### src/rtl/mdl_timer_serial_pkg.sv
// Shared definitions for the bit-serial frame timer: mode encodings, slot
// counter sizing and the phase decode points within a frame.
package mdl_timer_serial_pkg;

    localparam logic MODE_ONESHOT = 1'b0;
    localparam logic MODE_RELOAD  = 1'b1;

    // Where a slot sits within the frame
    typedef enum logic [1:0] {
        PhShift,
        PhEval,
        PhIdle
    } phase_e;

    // Bits needed to hold slot numbers 0..frame-1
    function automatic int unsigned slot_width(input int unsigned frame);
        return (frame <= 2) ? 1 : $clog2(frame);
    endfunction

    // Last slot of the shift phase: the new count is complete after it
    function automatic int unsigned shift_end_slot(input int unsigned width);
        return width - 1;
    endfunction

    // First slot after the shift phase: match strobe and deferred latch
    function automatic int unsigned eval_slot(input int unsigned width);
        return width;
    endfunction

endpackage

### src/rtl/mdl_timer_serial_if.sv
// Control/status bundle of the serial timer. The sequencer side drives the
// requests and observes the flags; the timer implements the slave side.
interface mdl_timer_serial_if
    import mdl_timer_serial_pkg::*;
#(
    parameter int unsigned WIDTH = 12,
    parameter int unsigned FRAME = 20
) ();

    logic                           i_CLK2M_PCEN_n;
    logic                           i_FRAME_SYNC_n;
    logic                           i_CNT;
    logic                           i_CLR;
    logic                           i_MODE;
    logic [WIDTH-1:0]               i_TC;
    logic                           i_OUTLATCH_LD_n;
    logic                           o_TIMEOVER_n;
    logic                           o_MATCH_PULSE;
    logic                           o_SYNCERR;
    logic [WIDTH-1:0]               o_CNTREG;
    logic [slot_width(FRAME)-1:0]   o_SLOT;

    modport master (
        output i_CLK2M_PCEN_n, i_FRAME_SYNC_n, i_CNT, i_CLR, i_MODE, i_TC, i_OUTLATCH_LD_n,
        input  o_TIMEOVER_n, o_MATCH_PULSE, o_SYNCERR, o_CNTREG, o_SLOT
    );

    modport slave (
        input  i_CLK2M_PCEN_n, i_FRAME_SYNC_n, i_CNT, i_CLR, i_MODE, i_TC, i_OUTLATCH_LD_n,
        output o_TIMEOVER_n, o_MATCH_PULSE, o_SYNCERR, o_CNTREG, o_SLOT
    );

endinterface

### src/rtl/mdl_serial_addcmp.sv
// Serial full adder with carry flop plus a running equality accumulator.
// One counter bit is processed per enabled tick, LSB first.
module mdl_serial_addcmp (
    input  logic i_MCLK,
    input  logic i_RST_n,
    input  logic i_en,      // process one bit this tick
    input  logic i_first,   // bit 0: start with zero carry and a fresh equality
    input  logic i_clr,     // frame abort: drop carry and equality
    input  logic i_a,       // current counter bit
    input  logic i_cin,     // increment, only meaningful on bit 0
    input  logic i_zero,    // force the written bit to 0
    input  logic i_tc,      // terminal count bit at the same position
    output logic o_bit,     // bit written back to the counter
    output logic o_eq       // equality including this bit
);

    logic carry_q;
    logic eq_q;
    logic c_in;
    logic sum;
    logic c_next;

    // Full adder and equality for the bit in flight
    always_comb begin
        c_in   = i_first ? 1'b0 : carry_q;
        sum    = i_a ^ c_in ^ i_cin;
        c_next = (i_a & c_in) | (i_a & i_cin) | (c_in & i_cin);
        o_bit  = sum & ~i_zero;
        // Compare against the value actually written, i.e. the new count
        o_eq   = (i_first | eq_q) & ~(o_bit ^ i_tc);
    end

    // Carry and equality state between bits
    always_ff @(posedge i_MCLK or negedge i_RST_n) begin
        if (!i_RST_n) begin
            carry_q <= 1'b0;
            eq_q    <= 1'b0;
        end else if (i_clr) begin
            carry_q <= 1'b0;
            eq_q    <= 1'b0;
        end else if (i_en) begin
            carry_q <= c_next;
            eq_q    <= o_eq;
        end
    end

endmodule

### src/rtl/mdl_timer_serial.sv
// Bit-serial frame timer. The count lives in a shift register that rotates
// through one serial adder per frame; a terminal-count compare drives a
// sticky time-over (one-shot) or an automatic reload on the next frame.
module mdl_timer_serial
    import mdl_timer_serial_pkg::*;
#(
    parameter int unsigned WIDTH = 12,
    parameter int unsigned FRAME = 20
) (
    input  logic              i_MCLK,
    input  logic              i_RST_n,
    mdl_timer_serial_if.slave bus
);

    localparam int unsigned   SW             = slot_width(FRAME);
    localparam logic [SW-1:0] SLOT_SHIFT_END = SW'(shift_end_slot(WIDTH));
    localparam logic [SW-1:0] SLOT_EVAL      = SW'(eval_slot(WIDTH));
    localparam logic [SW-1:0] SLOT_LAST      = SW'(FRAME - 1);

    logic [SW-1:0]    slot_q;
    logic [WIDTH-1:0] cnt_q;
    logic [WIDTH-1:0] tc_sh_q;
    logic [WIDTH-1:0] cntreg_q;
    logic             cnt_sh_q;
    logic             clr_sh_q;
    logic             mode_sh_q;
    logic             timeover_q;
    logic             pulse_q;
    logic             syncerr_q;
    logic             pend_q;
    logic             reload_q;

    phase_e phase;
    logic   tick;
    logic   sync;
    logic   first;
    logic   in_shift;
    logic   shift_end;
    logic   at_eval;
    logic   abort;
    logic   shift_en;
    logic   cnt_eff;
    logic   clr_eff;
    logic   mode_eff;
    logic   tc_bit;
    logic   held;
    logic   cin;
    logic   zero_force;
    logic   wbit;
    logic   eq_next;
    logic   match;
    logic   latch_req;

    // Slot phase decode and per-tick control terms
    always_comb begin
        if (slot_q <= SLOT_SHIFT_END) begin
            phase = PhShift;
        end else if (slot_q == SLOT_EVAL) begin
            phase = PhEval;
        end else begin
            phase = PhIdle;
        end
        tick      = ~bus.i_CLK2M_PCEN_n;
        sync      = ~bus.i_FRAME_SYNC_n;
        latch_req = ~bus.i_OUTLATCH_LD_n;
        first     = (slot_q == '0);
        in_shift  = (phase == PhShift);
        at_eval   = (phase == PhEval);
        shift_end = (slot_q == SLOT_SHIFT_END);
        // Sync inside the shift phase (past bit 0) tears the frame down
        abort     = tick & sync & ~first & in_shift;
        // Sync on slot 0 only holds alignment; bit 0 runs on the following tick
        shift_en  = tick & in_shift & ~abort & ~(sync & first);
        // Slot 0 consumes the live requests; later bits use the shadows
        cnt_eff   = first ? bus.i_CNT  : cnt_sh_q;
        clr_eff   = first ? bus.i_CLR  : clr_sh_q;
        mode_eff  = first ? bus.i_MODE : mode_sh_q;
        tc_bit    = first ? bus.i_TC[0] : tc_sh_q[0];
        // One-shot stops incrementing once it has timed over, holding at TC
        held       = (mode_eff == MODE_ONESHOT) & timeover_q;
        cin        = first & cnt_eff & ~held;
        zero_force = clr_eff | ((mode_eff == MODE_RELOAD) & reload_q);
        match      = shift_en & shift_end & eq_next & ~clr_eff;
    end

    mdl_serial_addcmp u_addcmp (
        .i_MCLK  (i_MCLK),
        .i_RST_n (i_RST_n),
        .i_en    (shift_en),
        .i_first (first),
        .i_clr   (abort),
        .i_a     (cnt_q[0]),
        .i_cin   (cin),
        .i_zero  (zero_force),
        .i_tc    (tc_bit),
        .o_bit   (wbit),
        .o_eq    (eq_next)
    );

    // Slot sequencer, counter rotation, frame evaluation and output latch
    always_ff @(posedge i_MCLK or negedge i_RST_n) begin
        if (!i_RST_n) begin
            slot_q     <= '0;
            cnt_q      <= '0;
            tc_sh_q    <= '0;
            cntreg_q   <= '0;
            cnt_sh_q   <= 1'b0;
            clr_sh_q   <= 1'b0;
            mode_sh_q  <= MODE_ONESHOT;
            timeover_q <= 1'b0;
            pulse_q    <= 1'b0;
            syncerr_q  <= 1'b0;
            pend_q     <= 1'b0;
            reload_q   <= 1'b0;
        end else if (tick) begin
            if (sync || slot_q == SLOT_LAST) begin
                slot_q <= '0;
            end else begin
                slot_q <= slot_q + SW'(1);
            end

            pulse_q <= 1'b0;

            if (abort) begin
                cnt_q     <= '0;
                syncerr_q <= 1'b1;
            end else if (shift_en) begin
                cnt_q <= {wbit, cnt_q[WIDTH-1:1]};
                if (first) begin
                    tc_sh_q   <= bus.i_TC >> 1;
                    cnt_sh_q  <= bus.i_CNT;
                    clr_sh_q  <= bus.i_CLR;
                    mode_sh_q <= bus.i_MODE;
                end else begin
                    tc_sh_q <= tc_sh_q >> 1;
                end
                if (shift_end) begin
                    if (clr_eff) begin
                        timeover_q <= 1'b0;
                        syncerr_q  <= 1'b0;
                        reload_q   <= 1'b0;
                    end else begin
                        reload_q <= match & (mode_eff == MODE_RELOAD);
                        // A held one-shot keeps matching but strobes only once
                        pulse_q  <= match & ~held;
                        if (match && mode_eff == MODE_ONESHOT) begin
                            timeover_q <= 1'b1;
                        end
                    end
                end
            end

            // Loads during the shift phase wait for the finished count
            if (!in_shift && (latch_req || (pend_q && at_eval))) begin
                cntreg_q <= cnt_q;
                pend_q   <= 1'b0;
            end else if (in_shift && latch_req) begin
                pend_q <= 1'b1;
            end
        end
    end

    assign bus.o_TIMEOVER_n  = ~timeover_q;
    assign bus.o_MATCH_PULSE = pulse_q;
    assign bus.o_SYNCERR     = syncerr_q;
    assign bus.o_CNTREG      = cntreg_q;
    assign bus.o_SLOT        = slot_q;

endmodule

### src/flat_wrapper.sv
// flat-port wrapper written by rule: the top's interface ports become plain ports
module mdl_timer_serial_flat import mdl_timer_serial_pkg::*;
#(
    parameter int unsigned WIDTH = 12,
    parameter int unsigned FRAME = 20
)
  (i_MCLK, i_RST_n, bus_i_CLK2M_PCEN_n, bus_i_FRAME_SYNC_n, bus_i_CNT, bus_i_CLR, bus_i_MODE, bus_i_TC, bus_i_OUTLATCH_LD_n, bus_o_TIMEOVER_n, bus_o_MATCH_PULSE, bus_o_SYNCERR, bus_o_CNTREG, bus_o_SLOT);
  mdl_timer_serial_if #(.WIDTH(WIDTH), .FRAME(FRAME)) bus_i ();
  input  logic i_MCLK;
  input  logic i_RST_n;
  input wire logic [$bits(bus_i.i_CLK2M_PCEN_n)-1:0] bus_i_CLK2M_PCEN_n;
  input wire logic [$bits(bus_i.i_FRAME_SYNC_n)-1:0] bus_i_FRAME_SYNC_n;
  input wire logic [$bits(bus_i.i_CNT)-1:0] bus_i_CNT;
  input wire logic [$bits(bus_i.i_CLR)-1:0] bus_i_CLR;
  input wire logic [$bits(bus_i.i_MODE)-1:0] bus_i_MODE;
  input wire logic [$bits(bus_i.i_TC)-1:0] bus_i_TC;
  input wire logic [$bits(bus_i.i_OUTLATCH_LD_n)-1:0] bus_i_OUTLATCH_LD_n;
  output wire logic [$bits(bus_i.o_TIMEOVER_n)-1:0] bus_o_TIMEOVER_n;
  output wire logic [$bits(bus_i.o_MATCH_PULSE)-1:0] bus_o_MATCH_PULSE;
  output wire logic [$bits(bus_i.o_SYNCERR)-1:0] bus_o_SYNCERR;
  output wire logic [$bits(bus_i.o_CNTREG)-1:0] bus_o_CNTREG;
  output wire logic [$bits(bus_i.o_SLOT)-1:0] bus_o_SLOT;
  assign bus_i.i_CLK2M_PCEN_n = bus_i_CLK2M_PCEN_n;
  assign bus_i.i_FRAME_SYNC_n = bus_i_FRAME_SYNC_n;
  assign bus_i.i_CNT = bus_i_CNT;
  assign bus_i.i_CLR = bus_i_CLR;
  assign bus_i.i_MODE = bus_i_MODE;
  assign bus_i.i_TC = bus_i_TC;
  assign bus_i.i_OUTLATCH_LD_n = bus_i_OUTLATCH_LD_n;
  assign bus_o_TIMEOVER_n = bus_i.o_TIMEOVER_n;
  assign bus_o_MATCH_PULSE = bus_i.o_MATCH_PULSE;
  assign bus_o_SYNCERR = bus_i.o_SYNCERR;
  assign bus_o_CNTREG = bus_i.o_CNTREG;
  assign bus_o_SLOT = bus_i.o_SLOT;
  mdl_timer_serial #(.WIDTH(WIDTH), .FRAME(FRAME)) u_core (.i_MCLK(i_MCLK), .i_RST_n(i_RST_n), .bus(bus_i));
endmodule
### config.mk
export PLATFORM = ihp-sg13g2
export DESIGN_NAME = mdl_timer_serial_flat
export DESIGN_NICKNAME = d
export VERILOG_FILES = /design/src/rtl/mdl_timer_serial_pkg.sv /design/src/rtl/mdl_timer_serial_if.sv /design/src/rtl/mdl_serial_addcmp.sv /design/src/rtl/mdl_timer_serial.sv /design/src/flat_wrapper.sv
export SDC_FILE = /design/constraint.sdc
export NUM_CORES = 1
export LEC_CHECK = 0
export BUFFER_PORTS_ARGS = -buffer_cell sg13g2_buf_2
export CORE_MARGIN = 20
export CORE_UTILIZATION = 50
export CTS_CLUSTER_DIAMETER = 30
export DETAILED_ROUTE_END_ITERATION = 16
export PLACE_DENSITY = 0.77
export RECOVER_POWER = 25
export SLEW_MARGIN = 30
export SYNTH_ARGS = -nofsm -noshare
export SYNTH_HDL_FRONTEND = slang
export SYNTH_SLANG_ARGS = --single-unit
### constraint.sdc
create_clock -name i_MCLK -period 1.4 [get_ports i_MCLK]
set_clock_uncertainty 0.15 [all_clocks]
set_input_delay 0.21 -clock i_MCLK [delete_from_list [all_inputs] [get_ports i_MCLK]]
set_output_delay 0.21 -clock i_MCLK [all_outputs]
set_load 0.005 [all_outputs]
Yosys cells after proc, flatten, opt, wreduce, memory -nomap -nowiden
Index checks and enable logic that the tools add are counted.
{ "word_totals": {"out_inout_bits": 20, "elab_cells": 109, "input_bits": 20, "regBits": 51} }
{ "classes": {"n_reduce_logical": 21, "n_lt_le_gt_ge": 1, "n_mux": 28, "n_eq_ne": 4, "n_addsub": 1, "bitwise_logic": 40} }
{ "ops": {"columns": ["cell", "count"], "rows": [
  ["$mux 12", 2],
  ["$mux 1", 22],
  ["$and 1x1->1", 21],
  ["$not 1->1", 12],
  ["$mux 11", 1],
  ["$eq 5x4->1 const B", 2],
  ["$reduce_bool 2->1", 5],
  ["$reduce_and 4->1", 2],
  ["$reduce_and 2->1", 3],
  ["$add 5x1->5 const B", 1],
  ["$eq 5x5->1 const B", 1],
  ["$le 5x4->1 const B", 1],
  ["$logic_not 5->1", 1],
  ["$mux 5", 1],
  ["$reduce_and 5->1", 1],
  ["$logic_and 1x1->1", 4],
  ["$mux 2", 2],
  ["$or 1x1->1", 4],
  ["$reduce_and 3->1", 1],
  ["$xor 1x1->1", 3],
  ["$eq 2x1->1 const B", 1],
  ["$logic_not 2->1", 1],
  ["$logic_or 1x1->1", 2],
  ["$logic_not 1->1", 1]
]} }

Longest topological paths before layout
Gate-level depths: netlist (run 1).
{ "depth": {"word_depth": 18, "depth_mapped": 8, "ltp_nobuf": 6} }

By module
A second synthesis (run 1) with hierarchy kept.
{ "unflattened": {"cells_unflattened": 233, "hier_area_um2": 4325.0} }
{ "by_module_without_submodules": {"columns": ["module", "cells_per_inst", "area_per_inst_um2", "seq_area_each_um2", "instances"], "rows": [
  ["mdl_timer_serial", 210, 3982.1, 2302.5, 1],
  ["mdl_serial_addcmp", 23, 342.9, 98.0, 1]
]} }

Worst setup path before layout (run 1)
OpenSTA, ideal clock, no wires.
{ "synth_timing": {"path_type": "reg2reg", "start": "register u_core.slot_q[0] (netlist: u_core.bus.o_SLOT[0])", "end": "register u_core.timeover_q", "arrival_ns": 1.228, "path_stages_with_launch": 9, "period_less_slack_ns": 1.516, "setup_time_ns": 0.138, "path_buffers": 2, "required_time_ns": 1.112, "setup_slack_ns": -0.116, "cell_sequence": "dfrbpq_1 > buf_8 > nor3_2 > nand2_2 > buf_8 > mux2_1 > a221oi_1 > mux2_1 > a221oi_1"} }
{ "synth_via": {"elab_chain_len": 16, "elab_cells_between_ends": 44, "cone_classes": "1 x order compare; 2 x eq/ne; 8 x mux; 28 x bitwise; 5 x reduce/logical"} }
{ "synth_lines": {"columns": ["element", "line_no", "rtl"], "rows": [
  ["start: declaration", "mdl_timer_serial.sv:20", "logic [SW-1:0] slot_q;"],
  ["start signal: assignment", "mdl_timer_serial.sv:119", "slot_q <= slot_q + SW'(1);"],
  ["parallel branches: the longest is 16 deep, another holds $le 5x4->1", null, null],
  ["end signal: assignment", "mdl_timer_serial.sv:110", "timeover_q <= 1'b0;"],
  ["end signal: assignment", "mdl_timer_serial.sv:139", "timeover_q <= 1'b0;"],
  ["end signal: assignment", "mdl_timer_serial.sv:147", "timeover_q <= 1'b1;"],
  ["end: declaration", "mdl_timer_serial.sv:27", "logic timeover_q;"]
]} }
Several ways; the timed one is not identified.
A chain may end at the register's enable or synchronous reset.

Worst setup path in the final report (run 1)
Ends and elaborated chain as after synthesis.

==> qor.csv, run 1 <==
stage,metric,value,unit
floorplan,boundary pin count,40,
yosys,ys flop type,dfrbpq_1,
timing,Slew Limit Fails,0,
timing,FMAX,681,MHz
cts,TritonCTS Buffers,9,
drt,# DRC,0,
yosys,main combinational cell family by area after synthesis,multiplexers,
yosys,post-synthesis simple-gate area fraction,0.112,
place,placed cell area,0.00484,mm²
yosys,Syn Inst Count,208,
worst_setup_path,critical path launch point,u_core.bus.o_SLOT[0]$_DFFE_PN0N_,
final_layout,# diodes,0,
timing,Tightest Pin Transition,0.222,ns
outcome,failing checks,negative setup slack,
yosys,post-synth net total,228,
drt,WL final,7780,µm
yosys,multiplexer share of the synthesized area,0.164,
final_layout,Area Overhead vs Synth,21.7,%
yosys,Avg Inst Size Synth,20.2,µm²
worst_setup_path,R2R Path End,u_core.timeover_q$_DFFE_PN0P_,
final_layout,"commonest cells after routing, fill and taps aside","48 x buf_2, 44 x dfrbpq_1, 40 x buf_1, 38 x mux2_1, 24 x inv_1",
floorplan,Initial Util,0.530,
timing,Final WS setup,-0.0691,ns
cts,clock sink count,49,
drt,Iter 0 DRT Violations,97,
worst_setup_path,worst r2r path cells,6,
cts,CTS Buffer Depth,2,
floorplan,Core Region,0.00793,mm²
place,Routability Congestion,0.481,
cts,Root Buffer,buf_4,
drt,first drt pass iteration count,4,
min_path,min-delay worst type,input pin to register,
timing,Worst Hold Slack,0.0395,ns
timing,final hold violations,0,
outcome,outcome,finished with violations,
yosys,"Seq/Total Area, Yosys",0.572,
cts,CTS tree,done,
timing,Final Cycle Share,1.05,
place,placed insts,283,
final_layout,fin nets,322,
worst_setup_path,crit end category,register,
yosys,Ys Warns,1,
floorplan,Die Height,132,µm
global_routing,number of global-route vias before repair,1919,
global_routing,gr usage total,0.0643,
worst_setup_path,CP Capture Point,u_core.timeover_q$_DFFE_PN0P_,
worst_setup_path,worst r2r src,u_core.bus.o_SLOT[0]$_DFFE_PN0N_,
final_layout,"most common cell after layout, fill and taps aside",buf_2,
worst_setup_path,Critical Path Start Type,register,
global_routing,first-pass GRT wire length,12500,µm
cts,clock-pin slew on the worst setup and hold paths,0.05,ns
worst_setup_path,crit path max fanout,3,
floorplan,Row Count,23,
global_routing,GRT overflow,0,
final_layout,post-route insts no fill,307,
final_layout,proportion of layout cells with a drive suffix above 1,0.231,
worst_setup_path,WS Path Type,register to register,
yosys,Mapped Area,0.00420,mm²
yosys,post-synthesis xor/xnor area fraction,0.00346,
timing,max-fanout violation count,0,
cts,# H-tree levels,3,
timing,final setup violation count,5,
timing,min Tclk post-route,1.47,ns
yosys,post-synthesis register bit count,49,
yosys,post-synthesis compound-gate area fraction,0.0980,
place,DP Wirelength,6130,µm
worst_setup_path,CP arrival,1.40,ns
flow_run,max-cap violation count,0,
drt,DR vias,1820,
pwr,"IR drop worst, VDD",0.00450,V
floorplan,die area,0.0173,mm²
drt,post-route ant nets,0,
timing,max_slew headroom,0.912,
worst_setup_path,CP required,1.33,ns
drt,via/cell ratio,5.93,
floorplan,well tap count,0,
yosys,post-synthesis cell type count,26,
pwr,pwr/cell area,669,mW/mm²
timing,unrepaired setup endpoints after global routing,true,
global_routing,antenna violations before repair,0,
final_layout,post-route cell area,0.00511,mm²
floorplan,Die W,132,µm
final_layout,post-layout util,0.644,
pwr,P_leak,205,nW
cts,Skew-Pair Late Insertion Delay,0.23,ns
worst_setup_path,"setup slack, reg-to-reg",-0.07,ns
place,I/O Buffers,39,
global_routing,largest net degree at the start of global routing,9,
drt,wire per inst,25.3,µm
metrics by stage:
stage	power [mW]	setup slack [ns]	setup TNS, ns
finish	3.42	-0.0691	-0.237
global route	3.55	-0.180	-0.818
CTS	3.42	-0.0831	-0.220
detailed placement	2.86	-0.0859	-0.212
global placement	2.83	-0.00490	-0.00490
floorplan	2.67	-0.0869	-0.126
area by class of cell:
class                           count  area [µm²]
Clock buffer                        9         131
Clock inverter                      7        38.1
Fill cell                         404        2820
Inverter                           17        92.5
Multi-Input combinational cell    131        1590
Sequential cell                    49        2410
Timing Repair Buffer               94         844
report_power, final:
part           switching, mW  internal [mW]
Combinational          0.247          0.327
Clock                  0.314          0.252
Sequential            0.0901           2.19
worst min-delay path by stage:
stage / from / slack, ns / cells past startpoint / endpoint
floorplan: u_core.u_addcmp.carry_q$_DFFE_PN0P_ / 0.12 / 2 / u_core.u_addcmp.carry_q$_DFFE_PN0P_
global placement: u_core.tc_sh_q[10]$_DFFE_PN0P_ / 0.14 / 2 / u_core.tc_sh_q[10]$_DFFE_PN0P_
detailed placement: u_core.pend_q$_DFFE_PN0P_ / 0.14 / 2 / u_core.pend_q$_DFFE_PN0P_
CTS: i_RST_n / 0.03 / 1 / u_core.tc_sh_q[6]$_DFFE_PN0P_
global route: bus_i_CLR / 0.02 / 2 / u_core.clr_sh_q$_DFFE_PN0P_
finish: bus_i_CLR / 0.04 / 2 / u_core.clr_sh_q$_DFFE_PN0P_
logic make-up (layout without fill, tap and decap cells):
logic type / count (synthesis) / after routing
AOI/OAI and AO/OA: 39 / 39
muxes: 38 / 38
buffers and inverters: 28 / 127
DFF: 49 / 49
xor gates and xnor gates: 1 / 1
and+or+nand+nor: 53 / 53
critical path, cell delays in order, from the launching register on:
cell and delay [ns]:
dfrbpq_2 0.20, nor3_2 0.13, nand4_1 0.14, a21o_1 0.14
a221oi_1 0.18, mux2_1 0.22, a221oi_1 0.15
metal layers:
metal | vias up | wire length (µm) | share of wire | global-route usage
Metal4 | 2 | 144 | 0.019 | 0
Metal3 | 36 | 3070 | 0.39 | 0.0924
Metal1 | 963 | - | - | -
Metal5 | - | 0 | 0 | 0
Metal2 | 819 | 4570 | 0.59 | 0.175
synth_stat cells (3+ instances only):
library cell	n	area, µm²
a21o_1	6	76.2
nand3_1	7	63.5
dfrbpq_1	49	2400
nand4_1	4	43.5
a21oi_1	4	36.3
nor2_1	8	58.1
o21ai_1	13	118
a22oi_1	14	152
buf_2	3	27.2
inv_1	17	92.5
nor2b_1	3	27.2
mux2_1	38	689
buf_1	6	43.5
nand2_1	12	87.1
nand2b_1	9	81.6
flip-flops by register name, indices dropped and copies added, names as in the netlist, 5 cells and up:
name / flops
u_core.bus.o_CNTREG: 12
u_core.cnt_q: 12
u_core.tc_sh_q: 11
u_core.bus.o_SLOT: 5
repair_timing:
item                                    4_1_cts  5_1_grt
setup buffers                                 4        3
endpoints found under the setup margin       12       25
hold endpoints to repair                      2        0
resized for setup                             3        7
pin swaps                                     6        8
hold buffers                                  2        0
(Power assumes the default switching activity.)
==> inputs of run 2 (changes only) <==
--- a/config.mk
+++ b/config.mk
@@ -7,5 +7,4 @@
 export LEC_CHECK = 0
 export BUFFER_PORTS_ARGS = -buffer_cell sg13g2_buf_2
-export CORE_MARGIN = 20
 export CORE_UTILIZATION = 50
 export CTS_CLUSTER_DIAMETER = 30
==> constraint.sdc (replaced) <==
create_clock -name i_MCLK -period 1.3 [get_ports i_MCLK]
set_clock_uncertainty 0.15 [all_clocks]
set_input_delay 0.195 -clock i_MCLK [delete_from_list [all_inputs] [get_ports i_MCLK]]
set_output_delay 0.195 -clock i_MCLK [all_outputs]
set_load 0.1 [all_outputs]
==> run 2 against run 1 <==
  * The run still ends with negative setup slack unresolved
  * Power grew 11%
  * Sequential power increased by 8%
  * Flip-flop and latch count did not move
  * Critical endpoint unchanged
==> qor.csv, run 2 (synthesized netlist as in run 1, its figures left out) <==
stage,metric,value,unit
floorplan,Core Region,0.00793,mm²
global_routing,Top Usage Layer GRT,Metal2,
pwr,P_leak,203,nW
drt,WL final,7480,µm
global_routing,gr usage total,0.0672,
global_routing,Metal4 GRT Util,0.00119,
floorplan,well tap count,0,
pwr,pwr/cell area,727,mW/mm²
timing,min Tclk post-route,1.48,ns
worst_setup_path,crit path max fanout,3,
place,I/O Buffers,39,
global_routing,Metal2 Use GR,0.183,
cts,Root Buffer,buf_4,
drt,post-route ant nets,0,
pwr,"IR drop worst, VDD",0.00442,V
worst_setup_path,crit end category,register,
place,DP Wirelength,5850,µm
worst_setup_path,Most Frequent Cell on Critical Path,a221oi_1,
floorplan,boundary pin count,40,
cts,# H-tree levels,3,
cts,Skew-Pair Late Insertion Delay,0.23,ns
timing,max_slew headroom,0.904,
timing,Final Cycle Share,1.14,
final_layout,fin nets,330,
drt,first drt pass iteration count,4,
final_layout,proportion of layout cells with a drive suffix above 1,0.241,
global_routing,number of global-route vias before repair,1926,
final_layout,post-layout util,0.662,
global_routing,GRT Metal3 Usage,0.0958,
floorplan,Die W,127,µm
flow_run,max-cap violation count,0,
timing,Tightest Pin Transition,0.240,ns
outcome,failing checks,negative setup slack,
timing,max-fanout violation count,0,
timing,unrepaired setup endpoints after global routing,true,
floorplan,Initial Util,0.530,
floorplan,die area,0.0160,mm²
timing,final setup violation count,6,
drt,DR vias,1811,
worst_setup_path,Critical Path Max Stage Delay,0.22,ns
drt,wire per inst,23.8,µm
timing,Setup TNS,-0.627,ns
timing,Worst Hold Slack,0.0933,ns
worst_setup_path,Slowest cell on crit path,mux2_1,
drt,# DRC,0,
floorplan,Row Count,23,
outcome,outcome,finished with violations,
global_routing,first-pass GRT wire length,12100,µm
worst_setup_path,worst-path cell chain,nor3_2 -> nand4_1 -> a21o_1 -> a221oi_1 -> mux2_1 -> a221oi_1,
floorplan,Die Height,127,µm
cts,clock-pin slew on the worst setup and hold paths,0.05,ns
cts,CTS Buffer Depth,2,
global_routing,GRT overflow,0,
global_routing,antenna violations before repair,0,
min_path,min-delay worst type,input pin to register,
drt,via/cell ratio,5.75,
final_layout,"commonest cells after routing, fill and taps aside","46 x buf_2, 44 x buf_1, 44 x dfrbpq_1, 38 x mux2_1, 24 x inv_1",
timing,FMAX,677,MHz
cts,TritonCTS Buffers,9,
global_routing,largest net degree at the start of global routing,9,
cts,clock sink count,49,
timing,final hold violations,0,
final_layout,# diodes,0,
final_layout,Area Overhead vs Synth,24.9,%
worst_setup_path,CP arrival,1.41,ns
cts,CTS tree,done,
worst_setup_path,Critical Path Start Type,register,
timing,Final WS setup,-0.176,ns
final_layout,"most common cell after layout, fill and taps aside",buf_2,
worst_setup_path,WS Path Type,register to register,
worst_setup_path,CP required,1.24,ns
drt,Iter 0 DRT Violations,70,
timing,Slew Limit Fails,0,
place,Routability Congestion,0.458,
run 2: final timing paths:
| kind | slack [ns] | start | cells after the start | to |
|---|---|---|---|---|
| max | -0.18 | u_core.bus.o_SLOT[4]$_DFFE_PN0N_ | 6 | u_core.timeover_q$_DFFE_PN0P_ |
| min | 0.09 | bus_i_TC[8] | 3 | u_core.tc_sh_q[7]$_DFFE_PN0P_ |
| max reg2reg | -0.18 | u_core.bus.o_SLOT[4]$_DFFE_PN0N_ | 6 | u_core.timeover_q$_DFFE_PN0P_ |
| min reg2reg | 0.16 | u_core.reload_q$_DFFE_PN0P_ | 2 | u_core.reload_q$_DFFE_PN0P_ |
| max in group asynchronous | 0.45 | i_RST_n | 3 | u_core.tc_sh_q[4]$_DFFE_PN0P_ |
| min in group asynchronous | 0.12 | i_RST_n | 1 | u_core.cnt_q[6]$_DFFE_PN0P_ |
run 2: routing by layer:
metal | vias up | wire length [µm]
Metal2 | 807 | 4280
Metal3 | 25 | 3080
Metal4 | 0 | 125
Metal5 | - | 0
Metal1 | 979 | -
run 2: repair_timing:
item | CTS | global route
setup endpoints to repair | 34 | 40
hold buffers | 2 | 1
setup buffers | 6 | 1
pin swaps | 2 | 2
hold endpoints to repair | 2 | 1
gates resized for setup | 12 | 3
run 2: power breakdown:
part	internal (mW)	switching [mW]
clock	0.271	0.335
combinational	0.377	0.372
sequential	2.36	0.0977
run 2: final cells by class:
type	instances	area, µm²
Clock buffer	9	131
Clock inverter	7	38.1
Fill cell	373	2680
Inverter	17	92.5
Multi-Input combinational cell	131	1600
Sequential cell	49	2410
Timing Repair Buffer	102	971
run 2: stage by stage:
stage	std cells	total power, mW	area, µm²	worst slack [ns]
finish	315	3.81	5250	-0.176
CTS	313	3.83	5220	-0.166
detailed placement	290	3.19	4920	-0.151
global placement	290	3.16	4920	-0.0870
global route	315	3.97	5250	-0.251
floorplan	208	2.99	4290	-0.370
run 2: worst max-delay path, delay by kind of cell (launching register included):
family	cells	cell delay, ns
multiplexers	1	0.22
flip-flops	1	0.20
AO/OA/AOI/OAI	3	0.49
AND/OR/NAND/NOR	2	0.27
==> inputs of run 3 (changes only) <==
- SETUP_SLACK_MARGIN: default -> 0.2
==> run 3 against run 2 <==
  * The flow still finishes with violations (negative setup slack)
  * Global-route usage rose by 0.33 points
  * Largest power group unchanged
  * Maximum frequency fell by 6.5%
  * Clock power rose by 2%
  * Cell area rose by 6.3%
  * Critical path type unchanged
  * Worst hold slack got worse by 0.00078 ns
  * Cell count rose by 3.5%
  * Power rose by 4.8%
  * Clock-buffer cell count did not move
  * Die area did not move
  * Non-clock buffer count rose by 11
  * First-iteration DRC count rose to 2.8 times the previous value
==> qor.csv, run 3 (synthesized netlist as in run 1, its figures left out) <==
stage,metric,value,unit
place,DP Wirelength,5770,µm
pwr,Clock Power Share,0.155,
drt,post-route ant nets,0,
final_layout,"commonest cells after routing, fill and taps aside","49 x buf_2, 45 x buf_1, 44 x dfrbpq_1, 38 x mux2_1, 24 x inv_1",
pwr,cell-internal power,3.13,mW
worst_setup_path,WS Path Type,register to register,
floorplan,boundary pin count,40,
floorplan,Initial Util,0.530,
timing,max_slew headroom,0.895,
cts,Root Buffer,buf_4,
cts,CTS tree,done,
drt,WL final,8730,µm
final_layout,"most common cell after layout, fill and taps aside",buf_2,
drt,Iter 0 DRT Violations,198,
global_routing,number of global-route vias before repair,1935,
global_routing,GRT overflow,0,
global_routing,antenna violations before repair,0,
final_layout,proportion of layout cells with a drive suffix above 1,0.279,
floorplan,well tap count,0,
worst_setup_path,CP arrival,1.53,ns
floorplan,Core Region,0.00793,mm²
cts,Skew-Pair Late Insertion Delay,0.24,ns
final_layout,Area Overhead vs Synth,32.8,%
global_routing,largest net degree at the start of global routing,9,
worst_setup_path,CP required,1.25,ns
pwr,P_leak,196,nW
pwr,share of power burned in registers,0.615,
final_layout,# diodes,0,
place,Routability Congestion,0.459,
timing,Final WS setup,-0.279,ns
outcome,outcome,finished with violations,
pwr,logic gate share of total power,0.230,
global_routing,gr usage total,0.0704,
drt,Metal3 WL,3380,µm
pwr,"IR drop worst, VDD",0.00543,V
floorplan,Row Count,23,
pwr,switching pwr,0.868,mW
worst_setup_path,crit path max fanout,4,
min_path,min-delay worst type,input pin to register,
place,pre-CTS WS,-0.123,ns
cts,TritonCTS Buffers,9,
drt,wire per inst,26.8,µm
cts,clock sink count,49,
drt,Metal4 Wirelength,472,µm
worst_setup_path,crit end category,register,
global_routing,first-pass GRT wire length,12500,µm
cts,clock-pin slew on the worst setup and hold paths,0.05,ns
timing,Slew Limit Fails,0,
worst_setup_path,"setup slack, reg-to-reg",-0.28,ns
drt,# DRC,0,
outcome,failing checks,negative setup slack,
worst_setup_path,Critical Path Start Type,register,
timing,Tightest Pin Transition,0.263,ns
cts,# H-tree levels,3,
drt,DR vias,2014,
timing,Final Cycle Share,1.21,
place,I/O Buffers,39,
drt,DRT Metal2 WL,4880,µm
place,placed cell area,0.00488,mm²
final_layout,post-layout util,0.703,
pwr,pwr/cell area,716,mW/mm²
final_layout,fin nets,341,
timing,min Tclk post-route,1.58,ns
timing,final setup violation count,27,
timing,max-fanout violation count,0,
floorplan,Die Height,127,µm
timing,final hold violations,0,
drt,via/cell ratio,6.18,
cts,CTS Buffer Depth,2,
flow_run,max-cap violation count,0,
drt,first drt pass iteration count,4,
floorplan,die area,0.0160,mm²
timing,FMAX,633,MHz
final_layout,post-route cell area,0.00558,mm²
pwr,Sw Ratio,0.217,
pwr,total power,4.00,mW
floorplan,Die W,127,µm
timing,unrepaired setup endpoints after global routing,true,
## run 3: cell count changes in the layout (fill, tap and decap cells not counted), sizes merged
cell / change
buf: +11
## run 3: path summary, 6_finish.rpt
kind,from,end,cells after the start
max reg2reg,u_core.bus.o_SLOT[0]$_DFFE_PN0N_,u_core.timeover_q$_DFFE_PN0P_,8
min in group asynchronous,i_RST_n,u_core.bus.o_CNTREG[3]$_DFFE_PN0P_,1
min,bus_i_TC[8],u_core.tc_sh_q[7]$_DFFE_PN0P_,3
min reg2reg,u_core.reload_q$_DFFE_PN0P_,u_core.reload_q$_DFFE_PN0P_,2
max in group asynchronous,i_RST_n,u_core.tc_sh_q[8]$_DFFE_PN0P_,3
max,u_core.bus.o_SLOT[0]$_DFFE_PN0N_,u_core.timeover_q$_DFFE_PN0P_,8
## run 3: routing by layer
metal | GRT usage | share of wire
Metal5 | 0 | 0.00092
Metal4 | 0.000297 | 0.054
Metal3 | 0.0999 | 0.39
Metal2 | 0.193 | 0.56
## run 3: layout make-up
cell class,instances,area [µm²]
clock buffers,9,131
repair buffers,113,1280
inverters,17,92.5
fillers,331,2350
clock inverters,7,38.1
flip-flops and latches,49,2410
multi-input cells,131,1620
## run 3: critical path, stage by stage (launching register included)
cell	delay, ns
dfrbpq_2	0.20
nor3_2	0.14
buf_2	0.11
nand2_2	0.09
mux2_1	0.16
a221oi_1	0.18
buf_1	0.12
mux2_1	0.18
a221oi_1	0.11
## run 3: metrics by stage
step           cells  setup TNS, ns  hold WS (ns)
2_1_floorplan    208          -3.42         0.118
3_3_place_gp     287         -0.254         0.137
3_5_place_dp     287         -0.538         0.139
4_1_cts          314         -0.480        0.0134
5_1_grt          326          -5.79        0.0772
6_report         326          -2.82        0.0925
## run 3: power groups by stage
stage,combinational (mW),sequential [mW],clock [mW]
after detailed placement,0.695,2.49,0
final,0.918,2.46,0.619
after floorplan,0.433,2.56,0
after global routing,0.981,2.48,0.687
after global placement,0.679,2.48,0
after CTS,0.817,2.46,0.619
## run 3: what timing repair did
item                       in CTS  in global routing
hold buffers                    2                  1
setup endpoints to repair      51                 51
resized for setup              34                 15
pin swaps                      15                 10
cloned                          0                  0
hold endpoints to repair        2                  1
setup buffers                   9                 11
